The PDK used here is IHP SG13G2 with a modified .lib file: the timing, capacitance and power values were changed, while the .lef, .gds and wire RC files are unchanged. All results below are for the modified .lib, and differ from what the original PDK gives.

<file path="config.mk">
export PLATFORM = ihp-sg13g2
export DESIGN_NAME = branch_resolve_unit
export DESIGN_NICKNAME = d
export VERILOG_FILES = /design/src/rtl/branch_resolve_unit.sv
export SDC_FILE = /design/constraint.sdc
export NUM_CORES = 1
export LEC_CHECK = 0
export ABC_AREA = 1
export BUFFER_PORTS_ARGS = -buffer_cell sg13g2_buf_1
export CAP_MARGIN = 40
export CORE_ASPECT_RATIO = 0.7
export CORE_MARGIN = 25
export CORE_UTILIZATION = 40
export CTS_CLUSTER_DIAMETER = 150
export DETAILED_ROUTE_END_ITERATION = 8
export LIB_FILES = /design/modified/sg13g2_stdcell_typ_1p20V_25C.lib
export SLEW_MARGIN = 20
export SYNTH_ARGS = -nofsm -noshare
export SYNTH_HDL_FRONTEND = slang
export SYNTH_SLANG_ARGS = --single-unit
</file>
<file path="constraint.sdc">
create_clock -name clock -period 1.8 [get_ports clock]
set_input_delay 0.18 -clock clock [delete_from_list [all_inputs] [get_ports clock]]
set_output_delay 0.18 -clock clock [all_outputs]
set_load 0.01 [all_outputs]
</file>
<file path="src/rtl/branch_resolve_unit.sv">
// Pipelined branch resolution: evaluates direction, target and link value, flags
// mispredictions and returns tagged results over a valid/ready handshake.
module branch_resolve_unit #(
  parameter int XLEN    = 32,
  parameter int TAG_W   = 5,
  parameter int LATENCY = 2,
  parameter int CNT_W   = 16
) (
  input  logic             clock,
  input  logic             reset_n,
  input  logic             flush,
  input  logic             in_valid,
  output logic             in_ready,
  input  logic [2:0]       in_op,
  input  logic [XLEN-1:0]  in_pc,
  input  logic [XLEN-1:0]  in_imm,
  input  logic [XLEN-1:0]  in_rs1,
  input  logic [XLEN-1:0]  in_rs2,
  input  logic [TAG_W-1:0] in_tag,
  input  logic             in_pred_taken,
  input  logic [XLEN-1:0]  in_pred_target,
  output logic             out_valid,
  input  logic             out_ready,
  output logic [TAG_W-1:0] out_tag,
  output logic             out_taken,
  output logic [XLEN-1:0]  out_target,
  output logic [XLEN-1:0]  out_wb_data,
  output logic             out_mispredict,
  input  logic             clear_stats,
  output logic [CNT_W-1:0] stat_branches,
  output logic [CNT_W-1:0] stat_mispredicts
);

  localparam int PW = TAG_W + 2 * XLEN + 2;
  localparam logic [2:0] OP_JAL  = 3'd6;
  localparam logic [2:0] OP_JALR = 3'd7;
  localparam logic [XLEN-1:0] FOUR_C = XLEN'(3'd4);
  localparam logic [XLEN-1:0] ONE_C  = XLEN'(1'b1);

  logic             taken_s;
  logic             misp_s;
  logic [XLEN-1:0]  pc4_s;
  logic [XLEN-1:0]  target_s;
  logic [XLEN-1:0]  wb_s;
  logic [PW-1:0]    res_s;
  logic [LATENCY-1:0] vld_r;
  logic [LATENCY-1:0] adv_s;
  logic [LATENCY-1:0] load_s;
  logic [PW-1:0]    data_r [LATENCY];
  logic             hs_s;
  logic [CNT_W-1:0] br_cnt_r;
  logic [CNT_W-1:0] mp_cnt_r;

  // Direction, target, link value and misprediction for the presented branch
  always_comb begin
    pc4_s = in_pc + FOUR_C;
    case (in_op)
      3'd0:    taken_s = (in_rs1 == in_rs2);
      3'd1:    taken_s = (in_rs1 != in_rs2);
      3'd2:    taken_s = ($signed(in_rs1) <  $signed(in_rs2));
      3'd3:    taken_s = ($signed(in_rs1) >= $signed(in_rs2));
      3'd4:    taken_s = (in_rs1 <  in_rs2);
      3'd5:    taken_s = (in_rs1 >= in_rs2);
      default: taken_s = 1'b1;
    endcase
    if (!taken_s) begin
      target_s = pc4_s;
    end else if (in_op == OP_JALR) begin
      target_s = (in_rs1 + in_imm) & ~ONE_C;
    end else begin
      target_s = in_pc + in_imm;
    end
    if ((in_op == OP_JAL) || (in_op == OP_JALR)) begin
      wb_s = pc4_s;
    end else begin
      wb_s = {XLEN{1'b0}};
    end
    misp_s = (taken_s != in_pred_taken) | (taken_s & (target_s != in_pred_target));
    res_s  = {in_tag, taken_s, target_s, wb_s, misp_s};
  end

  // Stall chain: a stage may load when it is empty or its content moves on
  always_comb begin
    logic go_s;
    go_s   = out_ready;
    adv_s  = {LATENCY{1'b0}};
    load_s = {LATENCY{1'b0}};
    for (int i = LATENCY - 1; i >= 0; i--) begin
      adv_s[i]  = vld_r[i] & go_s;
      load_s[i] = ~vld_r[i] | go_s;
      go_s      = load_s[i];
    end
  end

  assign in_ready = load_s[0];
  assign hs_s     = vld_r[LATENCY-1] & out_ready;

  // Valid bits; flush squashes everything, including a same-cycle input
  always_ff @(posedge clock or negedge reset_n) begin
    if (!reset_n) begin
      vld_r <= {LATENCY{1'b0}};
    end else if (flush) begin
      vld_r <= {LATENCY{1'b0}};
    end else begin
      if (load_s[0]) vld_r[0] <= in_valid;
      for (int i = 1; i < LATENCY; i++) begin
        if (load_s[i]) vld_r[i] <= vld_r[i-1];
      end
    end
  end

  // Result payloads only move with a valid entry so stalled outputs hold still
  always_ff @(posedge clock or negedge reset_n) begin
    if (!reset_n) begin
      for (int i = 0; i < LATENCY; i++) data_r[i] <= {PW{1'b0}};
    end else if (!flush) begin
      if (load_s[0] && in_valid) data_r[0] <= res_s;
      for (int i = 1; i < LATENCY; i++) begin
        if (load_s[i] && vld_r[i-1]) data_r[i] <= data_r[i-1];
      end
    end
  end

  // Saturating statistics; clear wins over a same-cycle handshake
  always_ff @(posedge clock or negedge reset_n) begin
    if (!reset_n) begin
      br_cnt_r <= {CNT_W{1'b0}};
      mp_cnt_r <= {CNT_W{1'b0}};
    end else if (clear_stats) begin
      br_cnt_r <= {CNT_W{1'b0}};
      mp_cnt_r <= {CNT_W{1'b0}};
    end else if (hs_s) begin
      if (br_cnt_r != {CNT_W{1'b1}}) br_cnt_r <= br_cnt_r + CNT_W'(1'b1);
      if (out_mispredict && (mp_cnt_r != {CNT_W{1'b1}})) mp_cnt_r <= mp_cnt_r + CNT_W'(1'b1);
    end
  end

  assign out_valid = vld_r[LATENCY-1];
  assign {out_tag, out_taken, out_target, out_wb_data, out_mispredict} = data_r[LATENCY-1];
  assign stat_branches    = br_cnt_r;
  assign stat_mispredicts = mp_cnt_r;

endmodule

</file>
<file path="ihp-sg13g2_excerpts/config.mk">
# Excerpt of ihp-sg13g2/config.mk
# The design's config.mk overrides what is set with ?=.
export DONT_USE_CELLS += \
sg13g2_lgcp_1 \
sg13g2_sighold \
sg13g2_slgcp_1 \
sg13g2_dfrbp_2
export MIN_ROUTING_LAYER    ?= Metal2
export MAX_ROUTING_LAYER    ?= Metal5
</file>
<file path="ihp-sg13g2_excerpts/tech.lef">
# Excerpt of ihp-sg13g2/lef/sg13g2_tech.lef
LAYER Metal1
  TYPE ROUTING ;
  DIRECTION HORIZONTAL ;
  PITCH 0.42 ;
  WIDTH 0.16 ;
END Metal1
LAYER Metal2
  TYPE ROUTING ;
  DIRECTION VERTICAL ;
  PITCH 0.48 ;
  WIDTH 0.20 ;
END Metal2
LAYER Metal3
  TYPE ROUTING ;
  DIRECTION HORIZONTAL ;
  PITCH 0.42 ;
  WIDTH 0.20 ;
END Metal3
LAYER Metal4
  TYPE ROUTING ;
  DIRECTION VERTICAL ;
  PITCH 0.48 ;
  WIDTH 0.20 ;
END Metal4
LAYER Metal5
  TYPE ROUTING ;
  DIRECTION HORIZONTAL ;
  PITCH 0.42 ;
  WIDTH 0.20 ;
END Metal5
# Excerpt of ihp-sg13g2/lef/sg13g2_stdcell.lef
SITE CoreSite
  CLASS CORE ;
  SIZE 0.48 BY 3.78 ;
END CoreSite
</file>
<file path="ihp-sg13g2_excerpts/setRC.tcl">
# Excerpt of ihp-sg13g2/setRC.tcl
# kohm/um and pF/um, for estimates until the routed wires are extracted.
set_layer_rc -layer Metal2 -resistance 2.53519E-03 -capacitance 1.69121E-04
set_layer_rc -layer Metal3 -resistance 1.54329E-03 -capacitance 1.82832E-04
set_layer_rc -layer Metal4 -resistance 6.31424E-04 -capacitance 1.66454E-04
set_layer_rc -layer Metal5 -resistance 6.84051E-04 -capacitance 8.57431E-05
set_wire_rc -signal -resistance 2.07259E-03 -capacitance 1.73072E-04
set_wire_rc -clock -resistance 2.48603E-03 -capacitance 1.44812E-04
</file>
<file path="ihp-sg13g2_excerpts/modified/cells.lib">
/* Modified .lib (not the original IHP SG13G2 values) */
/* An excerpt, not the whole library; the values are the modified ones that the flow read. It holds,
   for a selection of cell families, the type with the most total area after synthesis of the first
   run. It also covers part of the worst setup path after synthesis of the first run. Delay tables
   are given for some arcs of that path, cut to the rows and columns near its slews and loads.
   Further tables are examples, with their first few index points only. Other cells, attributes and
   tables are omitted. */
/* /design/modified/sg13g2_stdcell_typ_1p20V_25C.lib (modified) */
library (sg13g2_stdcell_typ_1p20V_25C) {
  delay_model : table_lookup;
  capacitive_load_unit (1,pf);
  leakage_power_unit : "1pW";
  time_unit : "1ns";
  voltage_unit : "1V";
  input_threshold_pct_fall : 50;
  input_threshold_pct_rise : 50;
  nom_voltage : 1.2;
  output_threshold_pct_fall : 50;
  output_threshold_pct_rise : 50;
  slew_lower_threshold_pct_fall : 20;
  slew_lower_threshold_pct_rise : 20;
  slew_upper_threshold_pct_fall : 80;
  slew_upper_threshold_pct_rise : 80;
  power_lut_template (POWER_7x7ds1) {
    variable_1 : input_transition_time;
    variable_2 : total_output_net_capacitance;
  }
  lu_table_template (TIMING_DELAY_7x7ds1) {
    variable_1 : input_net_transition;
    variable_2 : total_output_net_capacitance;
  }
  power_lut_template (passive_POWER_7x1ds1) {
    variable_1 : input_transition_time;
  }
  cell (sg13g2_a21o_1) {
    area : 12.7008;
    cell_leakage_power : 242.193;
    pin (X) {
      direction : "output";
      function : "((A1*A2)+B1)";
      timing () {
        related_pin : "A1";
        timing_sense : positive_unate;
        timing_type : combinational;
        cell_rise (TIMING_DELAY_7x7ds1) {
          index_1 ("0.0186, 0.0966");
          index_2 ("0.001, 0.0234");
          values ( \
            "0.0638073, 0.119653", \
            "0.092148, 0.148093" \
          );
        }
      }
    }
    pin (A1) {
      direction : "input";
      capacitance : 0.00263605;
      rise_capacitance : 0.00262868;
      fall_capacitance : 0.00264343;
    }
    pin (A2) {
      direction : "input";
      capacitance : 0.00272312;
      rise_capacitance : 0.00276585;
      fall_capacitance : 0.00268038;
    }
    pin (B1) {
      direction : "input";
      capacitance : 0.00255268;
      rise_capacitance : 0.00261508;
      fall_capacitance : 0.00249029;
    }
  }
  cell (sg13g2_and3_1) {
    area : 12.7008;
    cell_leakage_power : 134.929;
    pin (X) {
      direction : "output";
      function : "(A*B*C)";
      timing () {
        related_pin : "A";
        timing_sense : positive_unate;
        timing_type : combinational;
        cell_rise (TIMING_DELAY_7x7ds1) {
          index_1 ("0.0186, 0.0966, 0.174");
          index_2 ("0.001, 0.0234, 0.039");
          values ( \
            "0.0584353, 0.10758, 0.136156", \
            "0.079105, 0.128582, 0.157345", \
            "0.0941519, 0.144626, 0.173404" \
          );
        }
      }
    }
    pin (A) {
      direction : "input";
      capacitance : 0.00218072;
      rise_capacitance : 0.0021746;
      fall_capacitance : 0.00218683;
    }
    pin (B) {
      direction : "input";
      capacitance : 0.00216239;
      rise_capacitance : 0.00219862;
      fall_capacitance : 0.00212617;
    }
    pin (C) {
      direction : "input";
      capacitance : 0.00216933;
      rise_capacitance : 0.00221588;
      fall_capacitance : 0.00212278;
    }
  }
  cell (sg13g2_buf_1) {
    area : 7.2576;
    cell_leakage_power : 115.833;
    pin (X) {
      direction : "output";
      function : "A";
    }
    pin (A) {
      direction : "input";
      capacitance : 0.00278397;
      rise_capacitance : 0.00282006;
      fall_capacitance : 0.00274788;
    }
  }
  cell (sg13g2_buf_8) {
    area : 23.5872;
    pin (X) {
      direction : "output";
      function : "A";
      timing () {
        related_pin : "A";
        timing_sense : positive_unate;
        timing_type : combinational;
        cell_rise (TIMING_DELAY_7x7ds1) {
          index_1 ("0.0186, 0.0966, 0.174");
          index_2 ("0.001, 0.1872");
          values ( \
            "0.0446963, 0.102969", \
            "0.0749428, 0.134156", \
            "0.0946208, 0.155405" \
          );
        }
      }
    }
    pin (A) {
      direction : "input";
      capacitance : 0.0105359;
      rise_capacitance : 0.0107119;
      fall_capacitance : 0.0103599;
    }
  }
  cell (sg13g2_dfrbpq_1) {
    area : 48.9888;
    cell_leakage_power : 980.191;
    pin (Q) {
      direction : "output";
      function : "IQ";
      timing () {
        related_pin : "CLK";
        timing_sense : non_unate;
        timing_type : rising_edge;
        cell_rise (TIMING_DELAY_7x7ds1) {
          index_1 ("0.0186, 0.0966, 0.174");
          index_2 ("0.001, 0.0234, 0.039");
          values ( \
            "0.104729, 0.148443, 0.177464", \
            "0.129902, 0.174, 0.2031", \
            "0.1471, 0.191118, 0.22021" \
          );
        }
      }
    }
    pin (CLK) {
      direction : "input";
      capacitance : 0.00324053;
      rise_capacitance : 0.00347414;
      fall_capacitance : 0.00296797;
      internal_power () {
        rise_power (passive_POWER_7x1ds1) {
          index_1 ("0.0186, 0.0966, 0.174");
          values ( \
            "0.0086165, 0.00831519, 0.00833578" \
          );
        }
      }
    }
    pin (D) {
      direction : "input";
      capacitance : 0.00166096;
      rise_capacitance : 0.00164915;
      fall_capacitance : 0.00167277;
    }
    pin (RESET_B) {
      direction : "input";
      capacitance : 0.00595139;
      rise_capacitance : 0.00596301;
      fall_capacitance : 0.0059417;
    }
    ff (IQ,IQN) {
      clear : "RESET_B'";
      clocked_on : "CLK";
      next_state : "D";
    }
  }
  cell (sg13g2_inv_1) {
    area : 5.4432;
    cell_leakage_power : 57.3329;
    pin (Y) {
      direction : "output";
      function : "!(A)";
      internal_power () {
        related_pin : "A";
        rise_power (POWER_7x7ds1) {
          index_1 ("0.0186, 0.0966, 0.174");
          index_2 ("0.001, 0.0234");
          values ( \
            "0.00198906, 0.00255781", \
            "0.00198848, 0.00224121", \
            "0.00222883, 0.00216825" \
          );
        }
      }
    }
    pin (A) {
      direction : "input";
      capacitance : 0.0028101;
      rise_capacitance : 0.00286082;
      fall_capacitance : 0.0027594;
    }
  }
  cell (sg13g2_inv_4) {
    area : 10.8864;
    pin (Y) {
      direction : "output";
      function : "!(A)";
      timing () {
        related_pin : "A";
        timing_sense : negative_unate;
        timing_type : combinational;
        cell_fall (TIMING_DELAY_7x7ds1) {
          index_1 ("0.0186, 0.0966");
          index_2 ("0.001, 0.0936");
          values ( \
            "0.0136623, 0.060576", \
            "0.0268635, 0.0988487" \
          );
        }
      }
    }
    pin (A) {
      direction : "input";
      capacitance : 0.0109967;
      rise_capacitance : 0.0111939;
      fall_capacitance : 0.0107994;
    }
  }
  cell (sg13g2_mux2_1) {
    area : 18.144;
    cell_leakage_power : 426.166;
    pin (X) {
      direction : "output";
      function : "(!S*A0)+(S*A1)";
      timing () {
        related_pin : "A0";
        timing_sense : positive_unate;
        timing_type : combinational;
        cell_rise (TIMING_DELAY_7x7ds1) {
          index_1 ("0.0186, 0.0966");
          index_2 ("0.001, 0.0234, 0.039");
          values ( \
            "0.0474351, 0.0898365, 0.116489", \
            "0.068758, 0.111359, 0.138069" \
          );
        }
      }
    }
    pin (A0) {
      direction : "input";
      capacitance : 0.00275274;
      rise_capacitance : 0.00279478;
      fall_capacitance : 0.0027107;
    }
    pin (A1) {
      direction : "input";
      capacitance : 0.00285576;
      rise_capacitance : 0.00289763;
      fall_capacitance : 0.0028139;
    }
    pin (S) {
      direction : "input";
      capacitance : 0.00499981;
      rise_capacitance : 0.00504562;
      fall_capacitance : 0.00495399;
    }
  }
  cell (sg13g2_nand2_1) {
    area : 7.2576;
    cell_leakage_power : 96.6823;
    pin (Y) {
      direction : "output";
      function : "!(A*B)";
      timing () {
        related_pin : "A";
        timing_sense : negative_unate;
        timing_type : combinational;
        cell_rise (TIMING_DELAY_7x7ds1) {
          index_1 ("0.0186, 0.0966");
          index_2 ("0.001, 0.0234");
          values ( \
            "0.0143123, 0.054722", \
            "0.0275345, 0.0815932" \
          );
        }
      }
      internal_power () {
        related_pin : "B";
        rise_power (POWER_7x7ds1) {
          index_1 ("0.0186, 0.0966");
          index_2 ("0.001, 0.0234");
          values ( \
            "0.00157288, 0.00169185", \
            "0.00144987, 0.00158208" \
          );
        }
      }
    }
    pin (A) {
      direction : "input";
      capacitance : 0.00242418;
      rise_capacitance : 0.00245922;
      fall_capacitance : 0.00238914;
    }
    pin (B) {
      direction : "input";
      capacitance : 0.00250162;
      rise_capacitance : 0.00260067;
      fall_capacitance : 0.00240257;
    }
  }
  cell (sg13g2_nand2b_1) {
    area : 9.072;
    pin (Y) {
      direction : "output";
      function : "!(!A_N*B)";
      timing () {
        related_pin : "B";
        timing_sense : negative_unate;
        timing_type : combinational;
        cell_fall (TIMING_DELAY_7x7ds1) {
          index_1 ("0.0186, 0.0966, 0.174");
          index_2 ("0.001, 0.0234");
          values ( \
            "0.0238489, 0.0834788", \
            "0.0385365, 0.105819", \
            "0.0475183, 0.125264" \
          );
        }
      }
    }
    pin (A_N) {
      direction : "input";
      capacitance : 0.00188343;
      rise_capacitance : 0.00190856;
      fall_capacitance : 0.0018583;
    }
    pin (B) {
      direction : "input";
      capacitance : 0.00254131;
      rise_capacitance : 0.00264072;
      fall_capacitance : 0.00244191;
    }
  }
  cell (sg13g2_nor2_1) {
    area : 7.2576;
    cell_leakage_power : 98.679;
    pin (Y) {
      direction : "output";
      function : "!(A+B)";
    }
    pin (A) {
      direction : "input";
      capacitance : 0.00273661;
      rise_capacitance : 0.00271096;
      fall_capacitance : 0.00276226;
    }
    pin (B) {
      direction : "input";
      capacitance : 0.00262715;
      rise_capacitance : 0.00269349;
      fall_capacitance : 0.00256081;
    }
  }
  cell (sg13g2_nor2_2) {
    area : 10.8864;
    pin (Y) {
      direction : "output";
      function : "!(A+B)";
      timing () {
        related_pin : "B";
        timing_sense : negative_unate;
        timing_type : combinational;
        cell_rise (TIMING_DELAY_7x7ds1) {
          index_1 ("0.0186, 0.0966");
          index_2 ("0.001, 0.0234");
          values ( \
            "0.027023, 0.086406", \
            "0.0448789, 0.115921" \
          );
        }
      }
    }
    pin (A) {
      direction : "input";
      capacitance : 0.00522299;
      rise_capacitance : 0.00518184;
      fall_capacitance : 0.00526414;
    }
    pin (B) {
      direction : "input";
      capacitance : 0.00504389;
      rise_capacitance : 0.00517601;
      fall_capacitance : 0.00491176;
    }
  }
  cell (sg13g2_o21ai_1) {
    area : 9.072;
    cell_leakage_power : 172.23;
    pin (Y) {
      direction : "output";
      function : "!((A1+A2)*B1)";
      timing () {
        related_pin : "A1";
        timing_sense : negative_unate;
        timing_type : combinational;
        cell_rise (TIMING_DELAY_7x7ds1) {
          index_1 ("0.0186, 0.0966");
          index_2 ("0.001, 0.0234, 0.039");
          values ( \
            "0.0648363, 0.216918, 0.321054", \
            "0.0924879, 0.248351, 0.352762" \
          );
        }
      }
    }
    pin (A1) {
      direction : "input";
      capacitance : 0.00370871;
      rise_capacitance : 0.0038106;
      fall_capacitance : 0.00360681;
    }
    pin (A2) {
      direction : "input";
      capacitance : 0.00367466;
      rise_capacitance : 0.00388029;
      fall_capacitance : 0.00346903;
    }
    pin (B1) {
      direction : "input";
      capacitance : 0.00353059;
      rise_capacitance : 0.00362958;
      fall_capacitance : 0.0034316;
    }
  }
  cell (sg13g2_or2_1) {
    area : 9.072;
    cell_leakage_power : 139.023;
    pin (X) {
      direction : "output";
      function : "(A+B)";
      timing () {
        related_pin : "A";
        timing_sense : positive_unate;
        timing_type : combinational;
        cell_rise (TIMING_DELAY_7x7ds1) {
          index_1 ("0.0186, 0.0966");
          index_2 ("0.001, 0.0234, 0.039");
          values ( \
            "0.0597487, 0.129681, 0.17572", \
            "0.0991422, 0.16963, 0.215725" \
          );
        }
      }
    }
    pin (A) {
      direction : "input";
      capacitance : 0.00303656;
      rise_capacitance : 0.00302494;
      fall_capacitance : 0.00304817;
    }
    pin (B) {
      direction : "input";
      capacitance : 0.00282546;
      rise_capacitance : 0.00288922;
      fall_capacitance : 0.00276168;
    }
  }
  cell (sg13g2_xnor2_1) {
    area : 14.5152;
    cell_leakage_power : 196.715;
    pin (Y) {
      direction : "output";
      function : "!(A^B)";
    }
    pin (A) {
      direction : "input";
      capacitance : 0.00567801;
      rise_capacitance : 0.00571153;
      fall_capacitance : 0.00564449;
    }
    pin (B) {
      direction : "input";
      capacitance : 0.00513919;
      rise_capacitance : 0.00516071;
      fall_capacitance : 0.00511768;
    }
  }
  cell (sg13g2_xor2_1) {
    area : 14.5152;
    pin (X) {
      direction : "output";
      function : "(A^B)";
      timing () {
        related_pin : "B";
        timing_sense : non_unate;
        timing_type : combinational;
        cell_rise (TIMING_DELAY_7x7ds1) {
          index_1 ("0.0186, 0.0966, 0.174");
          index_2 ("0.001, 0.0234");
          values ( \
            "0.0544149, 0.197766", \
            "0.0828449, 0.232522", \
            "0.0991072, 0.261837" \
          );
        }
      }
    }
    pin (A) {
      direction : "input";
      capacitance : 0.00580272;
      rise_capacitance : 0.00587179;
      fall_capacitance : 0.00573365;
    }
    pin (B) {
      direction : "input";
      capacitance : 0.00518697;
      rise_capacitance : 0.00526894;
      fall_capacitance : 0.00510499;
    }
  }
}
</file>
Results with the modified .lib:
### The excerpt's cells in the synthesized netlist of the first run

Instances and area:

| library cell | count | total area (um^2) |
|---|---|---|
| dfrbpq_1 | 176 | 8622.0 |
| nand2_1 | 629 | 4565.0 |
| inv_1 | 317 | 1725.5 |
| o21ai_1 | 149 | 1351.7 |
| mux2_1 | 53 | 961.6 |
| nand2b_1 | 92 | 834.6 |
| buf_1 | 112 | 812.9 |
| nor2_1 | 92 | 667.7 |
| a21o_1 | 25 | 317.5 |
| xnor2_1 | 21 | 304.8 |
| nor2_2 | 13 | 141.5 |
| and3_1 | 6 | 76.2 |
| xor2_1 | 2 | 29.0 |
| buf_8 | 1 | 23.6 |
| or2_1 | 2 | 18.1 |
| inv_4 | 1 | 10.9 |
| types not in the excerpt (14) | 336 | 3195.2 |
| total | 2027 | 23658.0 |

### Worst setup path after synthesis of the first run, arc by arc

OpenSTA, ideal clock, no wires.

| start of the path | value |
|---|---|
| kind | input to register |
| arrival at the input port | 0.1800 ns |

Arc by arc:

| library cell | pins | transitions | input slew (ns) | fanout | output load (pF) | arc delay (ns) |
|---|---|---|---|---|---|---|
| buf_8 | A->X | rise->rise | 0.0000 | 5 | 0.0258 | 0.0452 |
| inv_4 | A->Y | rise->fall | 0.0204 | 3 | 0.0112 | 0.0192 |
| nor3_2 | A->Y | fall->rise | 0.0128 | 2 | 0.0108 | 0.0973 |
| inv_2 | A->Y | rise->fall | 0.0908 | 2 | 0.0073 | 0.0371 |
| nor2_2 | B->Y | fall->rise | 0.0250 | 2 | 0.0067 | 0.0438 |
| nand2_2 | A->Y | rise->fall | 0.0405 | 3 | 0.0097 | 0.0339 |
| nor2_2 | B->Y | fall->rise | 0.0282 | 2 | 0.0076 | 0.0472 |
| nand2_2 | A->Y | rise->fall | 0.0443 | 3 | 0.0097 | 0.0347 |
| nor2_2 | B->Y | fall->rise | 0.0286 | 2 | 0.0076 | 0.0473 |
| nand2_2 | A->Y | rise->fall | 0.0443 | 3 | 0.0097 | 0.0347 |
| nor2_2 | B->Y | fall->rise | 0.0286 | 2 | 0.0076 | 0.0473 |
| nand2_2 | A->Y | rise->fall | 0.0443 | 3 | 0.0124 | 0.0387 |
| [14 not listed] | n/a | n/a | n/a | n/a | n/a | n/a |
| nor2_2 | B->Y | fall->rise | 0.0300 | 2 | 0.0099 | 0.0540 |
| nand2_2 | A->Y | rise->fall | 0.0525 | 2 | 0.0073 | 0.0327 |
| nor2_2 | B->Y | fall->rise | 0.0253 | 2 | 0.0076 | 0.0464 |
| nand2_2 | A->Y | rise->fall | 0.0438 | 2 | 0.0075 | 0.0314 |
| xor2_1 | B->X | fall->rise | 0.0247 | 2 | 0.0087 | 0.1058 |
| nand2_2 | A->Y | rise->fall | 0.1070 | 2 | 0.0048 | 0.0382 |
| nand2_1 | B->Y | fall->rise | 0.0270 | 2 | 0.0065 | 0.0286 |
| nand2b_1 | B->Y | rise->fall | 0.0259 | 1 | 0.0024 | 0.0290 |
| nand2_1 | A->Y | fall->rise | 0.0189 | 1 | 0.0026 | 0.0173 |
| nand3_1 | B->Y | rise->fall | 0.0166 | 1 | 0.0024 | 0.0384 |
| nand2_1 | A->Y | fall->rise | 0.0303 | 1 | 0.0025 | 0.0191 |
| nand2_1 | A->Y | rise->fall | 0.0150 | 1 | 0.0017 | 0.0201 |

| at the end point | value |
|---|---|
| data arrival time | 1.8056 ns |
| data required time | 1.7225 ns |
| setup slack | -0.0831 ns |

Results with the modified .lib:
==> results of run 1 <==
## routing by layer
layer | vias to the layer above | GRT usage, % | part of all wire [%]
Metal3 | 286 | 16.6 | 49
Metal5 | - | 0 | 0
Metal4 | 0 | 0.0929 | 2.5
Metal2 | 6203 | 20.4 | 48
Metal1 | 7628 | - | -
## state kept, by name (all words and copies together), names as in the netlist
register,count
data_r,71
out_mispredict,1
out_tag,5
out_taken,1
out_target,32
out_wb_data,32
stat_branches,16
stat_mispredicts,16
vld_r,2
## area by class of cell
cell class | count | area [um^2] | area share, %
timing repair buffer | 656 | 5100 | 16.7
multi-input combinational | 1411 | 12600 | 41.4
sequential | 176 | 8620 | 28.3
inverter | 320 | 1790 | 5.88
clock buffer | 65 | 2370 | 7.76
## what timing repair did
item	in CTS	in global routing
pin swaps	20	31
setup buffers	9	41
resized for setup	27	80
endpoints found under the setup margin	1	8
## worst paths after layout
kind,from,end,slack [ps]
setup / recovery,in_rs1[1],data_r[71]$_DFFE_PN0P_,-80
hold reg to reg,out_target[9]$_DFFE_PN0P_,out_target[9]$_DFFE_PN0P_,190
hold / removal,flush,vld_r[0]$_DFFE_PN0P_,60
setup reg to reg,stat_branches[0]$_DFFE_PN0P_,stat_branches[12]$_DFFE_PN0P_,250
min in group asynchronous,reset_n,stat_branches[4]$_DFFE_PN0P_,260
max in group asynchronous,reset_n,data_r[80]$_DFFE_PN0P_,1170
## power by group through the flow
| stage | Sequential, mW | Clock, mW | Combinational (mW) |
|---|---|---|---|
| CTS | 4.89 | 5.69 | 2.12 |
| finish | 4.88 | 5.67 | 2.18 |
| global route | 4.93 | 5.86 | 2.47 |
| floorplan | 4.83 | 0 | 1.28 |
| detailed placement | 4.91 | 0 | 2.07 |
| global placement | 4.90 | 0 | 2.03 |
## synthesized netlist by cell type, drive strengths merged
library cell	count	area, um^2
or2	2	18.1
buf	120	905
inv	320	1750
nand3	226	2050
nor2b	11	99.8
mux2	53	962
nor2	105	809
nor3	11	107
and2	3	27.2
o21ai	149	1350
nor4	3	32.7
and3	6	76.2
a21oi	23	209
dfrbpq	176	8620
nand2	644	4730
nand4	15	163
nand2b	92	835
a21o	25	318
xnor2	21	305
a221oi	3	43.5
xor2	2	29.0
nand3b	17	216
## cells by family after synthesis
| kind of cell | share of synthesized area [%] |
|---|---|
| simple gates | 38.7 |
| compound gates | 8.12 |
| flops | 36.4 |
| xor+xnor | 1.41 |
| buf+inv | 11.2 |
| mux | 4.06 |
## metrics by stage
stage / std cells / hold WS, ps / worst slack (ps)
floorplan: 2027 / 171 / -63.8
global placement: 2515 / 191 / -316
detailed placement: 2515 / 192 / -418
CTS: 2589 / 39.8 / -26.9
global route: 2628 / 14.1 / -226
finish: 2628 / 60.8 / -79.1
## worst register-to-register path, delay by kind of cell (launching register included)
| family | cells | stage delay [ps] |
|---|---|---|
| AOI/OAI and AO/OA | 3 | 210 |
| buffers and inverters | 8 | 330 |
| DFF | 1 | 140 |
| and+or+nand+nor | 16 | 770 |
==> results.py, run 1 <==
metrics = {
    "global_routing": {
        "grt_pass1_wl_um": 93500,
        "grt.overflow.total": 0,
        "antenna_found_initial": 0,
        "grtUsageTotal_pct": 9.18,
        "grt_max_degree": 17,
        "grt_pass1_vias": 14269,
    },
    "cells_and_area": {
        "num_antenna_cells": 0,
        "post-route-util_pct": 52.5,
        "drive_gt1_share_pct": 7.80,
        "layout_commonest_cell": "buf_1",
        "fill_cells": 3549,
        "areaGrowthSynthToFinish_pct": 29.0,
        "fin_nets": 2789,
        "postLayoutCellArea_mm2": 0.0305,
        "final_cell_mix": "buf_1, nand2_1, inv_1, nand3_1, dfrbpq_1",
    },
    "critical_path": {
        "crit_cells": 39,
        "cp-start-kind": "input pin",
        "crit_slowest_cell": "nand2b_1",
        "path_class": "in -> reg",
        "crit_top_cell": "buf_1",
        "worst-path-buf-inv": 18,
        "path_max_fanout": 3,
        "cp.required_ps": 1970,
        "worstPathArrival_ps": 2050,
        "crit_family": "simple AND/OR/NAND/NOR gates",
        "slowest_delay_ps": 70,
        "end_kind": "flop",
        "r2r_cells": 27,
    },
    "detailed_routing": {
        "wl_metal4_um": 1570,
        "wl_metal2_um": 30200,
        "vias_per_cell": 5.37,
        "drt_iter0_drc": 677,
        "drc": 0,
        "wl_um": 62300,
        "num_vias": 14117,
        "drt_first_pass_iters": 4,
        "wl_per_cell_um": 23.7,
        "antenna_left": 0,
        "wl_metal3_um": 30500,
    },
    "power_and_ir_drop": {
        "switching_share_pct": 25.3,
        "clkPwrFrac_pct": 44.5,
        "ir_drop_mv": 12.4,
        "p_seq_share_pct": 38.3,
        "combPwrFrac_pct": 17.1,
        "pwr_density_cell_mw_per_mm2": 417,
        "power_leakage_nw": 2240,
        "p_int_mw": 9.52,
        "p_switching_mw": 3.22,
        "finalPower_mw": 12.7,
    },
    "synth": {
        "synth-seq-cells": 176,
        "syn_inst": 2027,
        "netlist_area_mm2": 0.0237,
        "ys_seq_area_share_pct": 36.4,
        "avgSynthCellArea_um2": 11.7,
        "synth.distinct_cells": 30,
        "yosys_warnings": 1,
        "syn-num-nets": 2202,
    },
    "clocking": {
        "cts_buffers": 49,
        "holdBufCountCts": 0,
        "insertion_delay_ps": 250,
        "cts.sinks": 176,
        "htree_levels": 5,
        "cts_buffer_depth": 3,
        "root_buffer": "buf_16",
        "cts_tree": "done",
        "clkTransAtPathRegs_ps": 20,
    },
    "flow_run": {
        "drv_cap": 0,
    },
    "timing": {
        "layout_min_cycle_time_ps": 1880,
        "min_period_over_period_pct": 104,
        "setup_violations": 1,
        "setup_tns_ps": -79.1,
        "finalMaxSlewViolations": 0,
        "fmax_mhz": 532,
        "tightest_slew_ps": 261,
        "drv_fanout": 1,
        "fin_worst_skew_ps": 13.9,
        "setup_slack_ps": -79.1,
        "final_hold_viol_count": 0,
        "relSlewSlack_pct": 89.6,
        "rsz0062_at_grt": "true",
    },
    "worst_hold_path": {
        "min_path_type": "in -> reg",
        "hold_depth": 2,
    },
    "die": {
        "tap_cells": 0,
        "die_area_mm2": 0.0864,
        "ioPinCount": 280,
        "rows": 53,
        "die_width_um": 341,
        "coreArea_mm2": 0.0581,
        "die_y_um": 253,
        "start_util_pct": 40.7,
    },
    "run_status": {
        "status": "finished, violations left",
        "violations": "max-fanout violations, negative setup slack",
    },
    "place": {
        "placed_area_mm2": 0.0272,
        "place.gp.congestion": 0.553,
        "numPortBuffers": 279,
        "dp_hpwl_um": 53200,
    },
}
Power figures use the tool's default switching activity.
==> run 2, diff against run 1 <==
- CORE_UTILIZATION: 40 -> 52
- PLACE_DENSITY: unset -> 0.79
Results with the modified .lib:
==> run 2 against run 1 <==
Net effect: largest cell class unchanged; critical path depth decreased by 1; count of clock-buffer cells in the layout unchanged; combinational power down 2%; the run ends with max-fanout violations unresolved.
==> results.py, run 2 (same netlist as run 1, synthesis figures left out) <==
metrics = {
    "clocking": {
        "clkTransAtPathRegs_ps": 20,
        "insertion_delay_ps": 320,
        "cts_buffer_depth": 3,
        "htree_levels": 5,
        "cts_tree": "done",
        "root_buffer": "buf_8",
        "cts.sinks": 176,
        "cts_buffers": 49,
    },
    "die": {
        "coreArea_mm2": 0.0442,
        "tap_cells": 0,
        "die_width_um": 305,
        "die_y_um": 228,
        "rows": 46,
        "start_util_pct": 53.5,
        "ioPinCount": 280,
        "die_area_mm2": 0.0697,
    },
    "timing": {
        "setup_slack_ps": 27.4,
        "setup_violations": 0,
        "finalMaxSlewViolations": 0,
        "rsz0062_at_grt": "true",
        "fmax_mhz": 564,
        "relSlewSlack_pct": 90.6,
        "final_hold_viol_count": 0,
        "tightest_slew_ps": 236,
        "drv_fanout": 1,
        "layout_min_cycle_time_ps": 1770,
        "min_period_over_period_pct": 98.5,
        "fin_worst_skew_ps": 17.3,
    },
    "global_routing": {
        "grt_pass1_vias": 14160,
        "grt_pass1_wl_um": 91300,
        "antenna_found_initial": 0,
        "grtUsageTotal_pct": 11.1,
        "grt_max_degree": 17,
        "grt.overflow.total": 0,
    },
    "critical_path": {
        "path_class": "in -> reg",
        "crit_slowest_cell": "xor2_1",
        "r2r_start": "stat_branches[0]$_DFFE_PN0P_",
        "worst-path-buf-inv": 3,
        "slowest_delay_ps": 130,
        "r2r_slack_ps": 210,
        "end_kind": "flop",
        "worstPathArrival_ps": 2010,
        "crit_family": "simple AND/OR/NAND/NOR gates",
        "cp.required_ps": 2040,
        "crit_top_cell": "nand2_2",
        "cp-start-kind": "input pin",
        "rr_endpoint": "stat_branches[12]$_DFFE_PN0P_",
        "path_max_fanout": 3,
        "r2r_cells": 27,
    },
    "power_and_ir_drop": {
        "clkPwrFrac_pct": 37.1,
        "combPwrFrac_pct": 19.1,
        "switching_share_pct": 26.1,
        "p_int_mw": 8.22,
        "p_seq_share_pct": 43.8,
        "p_switching_mw": 2.91,
        "finalPower_mw": 11.1,
        "pwr_density_cell_mw_per_mm2": 380,
        "ir_drop_mv": 11.9,
        "power_leakage_nw": 1330,
    },
    "worst_hold_path": {
        "hold_start": "in_valid",
        "hold_depth": 3,
        "min_path_type": "in -> reg",
        "hold_path_end": "vld_r[0]$_DFFE_PN0P_",
    },
    "cells_and_area": {
        "fin_nets": 2750,
        "final_cell_mix": "nand2_1, buf_1, inv_1, nand3_1, dfrbpq_1",
        "num_antenna_cells": 0,
        "layout_commonest_cell": "nand2_1",
        "largest_reg_flops": 71,
        "areaGrowthSynthToFinish_pct": 23.8,
        "regMostFlops": "data_r",
        "drive_gt1_share_pct": 6.37,
    },
    "detailed_routing": {
        "wl_metal4_um": 3100,
        "num_vias": 14321,
        "top_layer": "Metal5",
        "wl_per_cell_um": 23.3,
        "wl_metal3_um": 28400,
        "wl_metal2_um": 28900,
        "drc": 0,
        "drt_first_pass_iters": 4,
        "antenna_left": 0,
        "drt_iter0_drc": 733,
        "vias_per_cell": 5.53,
        "wl_um": 60400,
    },
    "run_status": {
        "status": "finished, violations left",
        "violations": "max-fanout violations",
    },
    "flow_run": {
        "drv_cap": 0,
    },
    "place": {
        "place.gp.congestion": 0.581,
        "numPortBuffers": 279,
        "pre_cts_slack_ps": -365,
        "dp_hpwl_um": 51200,
    },
}
[run 2: cell types whose count changed in the layout (fill, tap and decap cells not counted), moves of 2 or more]
| cell | previous run | this run |
|---|---|---|
| inv_8 | 3 | 1 |
| nand2_1 | 573 | 604 |
| dlygate4sd3_1 | 0 | 7 |
| buf_8 | 9 | 38 |
| nand2_2 | 71 | 40 |
| buf_4 | 5 | 2 |
| buf_16 | 52 | 17 |
| inv_4 | 1 | 3 |
| buf_1 | 618 | 581 |
[run 2: cell type report]
| cell class | count | area [um^2] |
|---|---|---|
| inverters | 320 | 1780 |
| multi-input cells | 1411 | 12500 |
| repair buffers | 617 | 4710 |
| fillers | 2361 | 14900 |
| flip-flops and latches | 176 | 8620 |
| clock buffers | 65 | 1650 |
[run 2: power by group through the flow]
stage / Sequential, mW / Combinational, mW / Clock (mW)
6_report: 4.88 / 2.13 / 4.13
3_5_place_dp: 4.91 / 2.05 / 0
4_1_cts: 4.88 / 2.07 / 4.14
3_3_place_gp: 4.89 / 1.98 / 0
2_1_floorplan: 4.83 / 1.28 / 0
5_1_grt: 4.92 / 2.39 / 4.32
[run 2: worst min-delay path, cell delays in order]
cell     delay [ps]
buf_1            40
inv_1            30
a21oi_1          50
[run 2: repair_timing]
| item | CTS | global route |
|---|---|---|
| setup endpoints to repair | 1 | 8 |
| hold endpoints to repair | 6 | 1 |
| setup buffers | 1 | 25 |
| pin swaps | 1 | 36 |
| hold buffers | 6 | 1 |
| resized for setup | 0 | 64 |
[run 2: metal layers]
layer,vias up,global-route usage (%)
Metal1,7539,-
Metal2,6325,25.3
Metal3,455,19.2
Metal4,2,0.435
Metal5,-,0
[run 2: how the worst max path moves through the flow]
stage          startpoint                     end  slack [ps]  cells past startpoint
6_report         in_pc[3]  data_r[71]$_DFFE_PN0P_          30                     38
3_3_place_gp    in_rs1[3]  data_r[71]$_DFFE_PN0P_        -280                     33
5_1_grt         in_rs1[1]  data_r[71]$_DFFE_PN0P_        -120                     43
4_1_cts        in_rs1[26]  data_r[71]$_DFFE_PN0P_          30                     36
2_1_floorplan    in_pc[2]  data_r[71]$_DFFE_PN0P_         -60                     38
3_5_place_dp   in_rs1[26]  data_r[71]$_DFFE_PN0P_        -360                     35
[run 2: per-stage QoR]
step / TNS (ps) / cell area [um^2] / utilization (%) / instances / hold slack [ps]
6_report: 0 / 29300 / 66.2 / 2589 / 27.1
5_1_grt: -288 / 29300 / 66.2 / 2589 / 34.0
4_1_cts: 0 / 28800 / 65.2 / 2566 / 16.9
3_5_place_dp: -1610 / 27100 / 61.2 / 2494 / 194
3_3_place_gp: -835 / 27100 / 61.2 / 2494 / 190
2_1_floorplan: -71.0 / 23700 / - / 2027 / 171
==> run 3, diff against run 2 <==
- SETUP_SLACK_MARGIN: unset -> 0.15
Results with the modified .lib:
==> run 3 against run 2 <==
Net effect: design area up 0.70%; wire length up 2.2%; the run still ends with max-fanout violations unresolved; combinational power about the same; highest routed layer unchanged; critical endpoint unchanged; critical path type unchanged.
==> results.py, run 3 (same netlist as run 1, synthesis figures left out) <==
metrics = {
    "run_status": {
        "status": "finished, violations left",
        "violations": "max-fanout violations",
    },
    "global_routing": {
        "antenna_found_initial": 0,
        "grtUsageTotal_pct": 11.2,
        "grt.overflow.total": 0,
        "grt_max_degree": 17,
        "grt_pass1_vias": 13975,
        "grt_pass1_wl_um": 91500,
    },
    "critical_path": {
        "cp-start-kind": "input pin",
        "slowest_delay_ps": 110,
        "crit_top_cell": "nand2_2",
        "path_class": "in -> reg",
        "worstPathArrival_ps": 2000,
        "path_max_fanout": 3,
        "crit_slowest_cell": "xnor2_1",
        "end_kind": "flop",
        "cp.required_ps": 2040,
    },
    "power_and_ir_drop": {
        "switching_share_pct": 26.3,
        "clkPwrFrac_pct": 37.0,
        "pwr_density_cell_mw_per_mm2": 379,
        "power_leakage_nw": 1330,
        "p_switching_mw": 2.95,
        "p_seq_share_pct": 43.7,
        "combPwrFrac_pct": 19.3,
        "p_int_mw": 8.24,
        "ir_drop_mv": 17.3,
    },
    "clocking": {
        "htree_levels": 5,
        "clkTransAtPathRegs_ps": 20,
        "root_buffer": "buf_8",
        "insertion_delay_ps": 310,
        "cts_buffers": 49,
        "cts_tree": "done",
        "cts.sinks": 176,
        "cts_buffer_depth": 3,
    },
    "cells_and_area": {
        "drive_gt1_share_pct": 6.88,
        "regMostFlops": "data_r",
        "fill_cells": 2302,
        "post-route-util_pct": 66.7,
        "largest_reg_flops": 71,
        "layout_commonest_cell": "buf_1",
        "multi_input_area_mm2": 0.0126,
        "postLayoutCellArea_mm2": 0.0295,
        "fin_nets": 2762,
        "num_antenna_cells": 0,
        "seqCellArea_mm2": 0.00862,
        "final_cell_mix": "buf_1, nand2_1, inv_1, nand3_1, dfrbpq_1",
        "areaGrowthSynthToFinish_pct": 24.7,
    },
    "die": {
        "tap_cells": 0,
        "coreArea_mm2": 0.0442,
        "die_y_um": 228,
        "rows": 46,
        "die_width_um": 305,
        "die_area_mm2": 0.0697,
        "start_util_pct": 53.5,
        "ioPinCount": 280,
    },
    "place": {
        "placed_area_mm2": 0.0270,
        "dp_hpwl_um": 51300,
        "place.gp.congestion": 0.580,
        "numPortBuffers": 279,
    },
    "detailed_routing": {
        "antenna_left": 0,
        "wl_um": 61700,
        "drc": 0,
        "vias_per_cell": 5.54,
        "drt_first_pass_iters": 5,
        "drt_iter0_drc": 871,
        "wl_per_cell_um": 23.7,
        "num_vias": 14402,
    },
    "timing": {
        "setup_tns_ps": 0,
        "drv_fanout": 1,
        "final_hold_viol_count": 0,
        "fmax_mhz": 567,
        "rsz0062_at_grt": "true",
        "layout_min_cycle_time_ps": 1760,
        "fin_worst_skew_ps": 11.8,
        "tightest_slew_ps": 244,
        "finalMaxSlewViolations": 0,
        "setup_violations": 0,
        "min_period_over_period_pct": 98.0,
        "relSlewSlack_pct": 90.3,
    },
    "flow_run": {
        "drv_cap": 0,
    },
    "worst_hold_path": {
        "min_path_type": "in -> reg",
    },
}
## run 3: cell count changes in the layout (fill, tap and decap cells not counted), moves of 5 or more
cell and delta:
nand2_1 -11, nand2_2 +11, buf_2 -10, inv_1 -5, buf_1 +19, inv_2 +6
## run 3: metal layers
metal   vias to the layer above  routed length (um)  track usage, %
Metal5                        -                  16               0
Metal4                        4                3620           0.466
Metal3                      501               28600            19.1
Metal2                     6343               29500            26.0
Metal1                     7554                   -               -
## run 3: final timing paths
check / startpoint / endpoint / slack (ps) / depth (start not counted)
min: in_valid / vld_r[0]$_DFFE_PN0P_ / 30 / 3
min reg2reg: data_r[77]$_DFFE_PN0P_ / out_wb_data[5]$_DFFE_PN0P_ / 200 / 1
max reg2reg: stat_branches[1]$_DFFE_PN0P_ / stat_branches[12]$_DFFE_PN0P_ / 270 / 27
max: in_pc[4] / data_r[71]$_DFFE_PN0P_ / 40 / 37
max in group asynchronous: reset_n / data_r[81]$_DFFE_PN0P_ / 1110 / 4
min in group asynchronous: reset_n / stat_branches[1]$_DFFE_PN0P_ / 270 / 2
## run 3: critical path: cells and delay by family
family,cells,cell delay [ps]
buffers and inverters,4,170
and+or+nand+nor,32,1560
xor gates and xnor gates,1,110
## run 3: cell type report
type,count,share of cell area (%)
clock buffers,65,5.59
inverters,320,6.07
repair buffers,629,16.5
multi-input cells,1411,42.6
flip-flops and latches,176,29.2
## run 3: what timing repair did
action / CTS / global route
endpoints found under the setup margin: 4 / 18
setup buffers: 15 / 27
endpoints found under the hold margin: 6 / 0
resized for setup: 31 / 55
hold buffers: 6 / 0
pin swaps: 20 / 35
## run 3: per-stage QoR
stage	instances	setup WS [ps]	hold WS (ps)	power, mW
2_1_floorplan	2027	-63.8	171	6.11
3_3_place_gp	2488	-293	190	6.86
6_report	2601	35.3	31.8	11.2
4_1_cts	2574	134	10.1	11.2
5_1_grt	2601	-126	14.5	11.7
3_5_place_dp	2488	-357	194	6.95
## run 3: power by group through the flow
stage,clock [mW],combinational [mW],sequential (mW)
2_1_floorplan,0,1.28,4.83
3_3_place_gp,0,1.97,4.89
3_5_place_dp,0,2.04,4.91
4_1_cts,4.16,2.11,4.89
5_1_grt,4.33,2.41,4.93
6_report,4.14,2.16,4.89
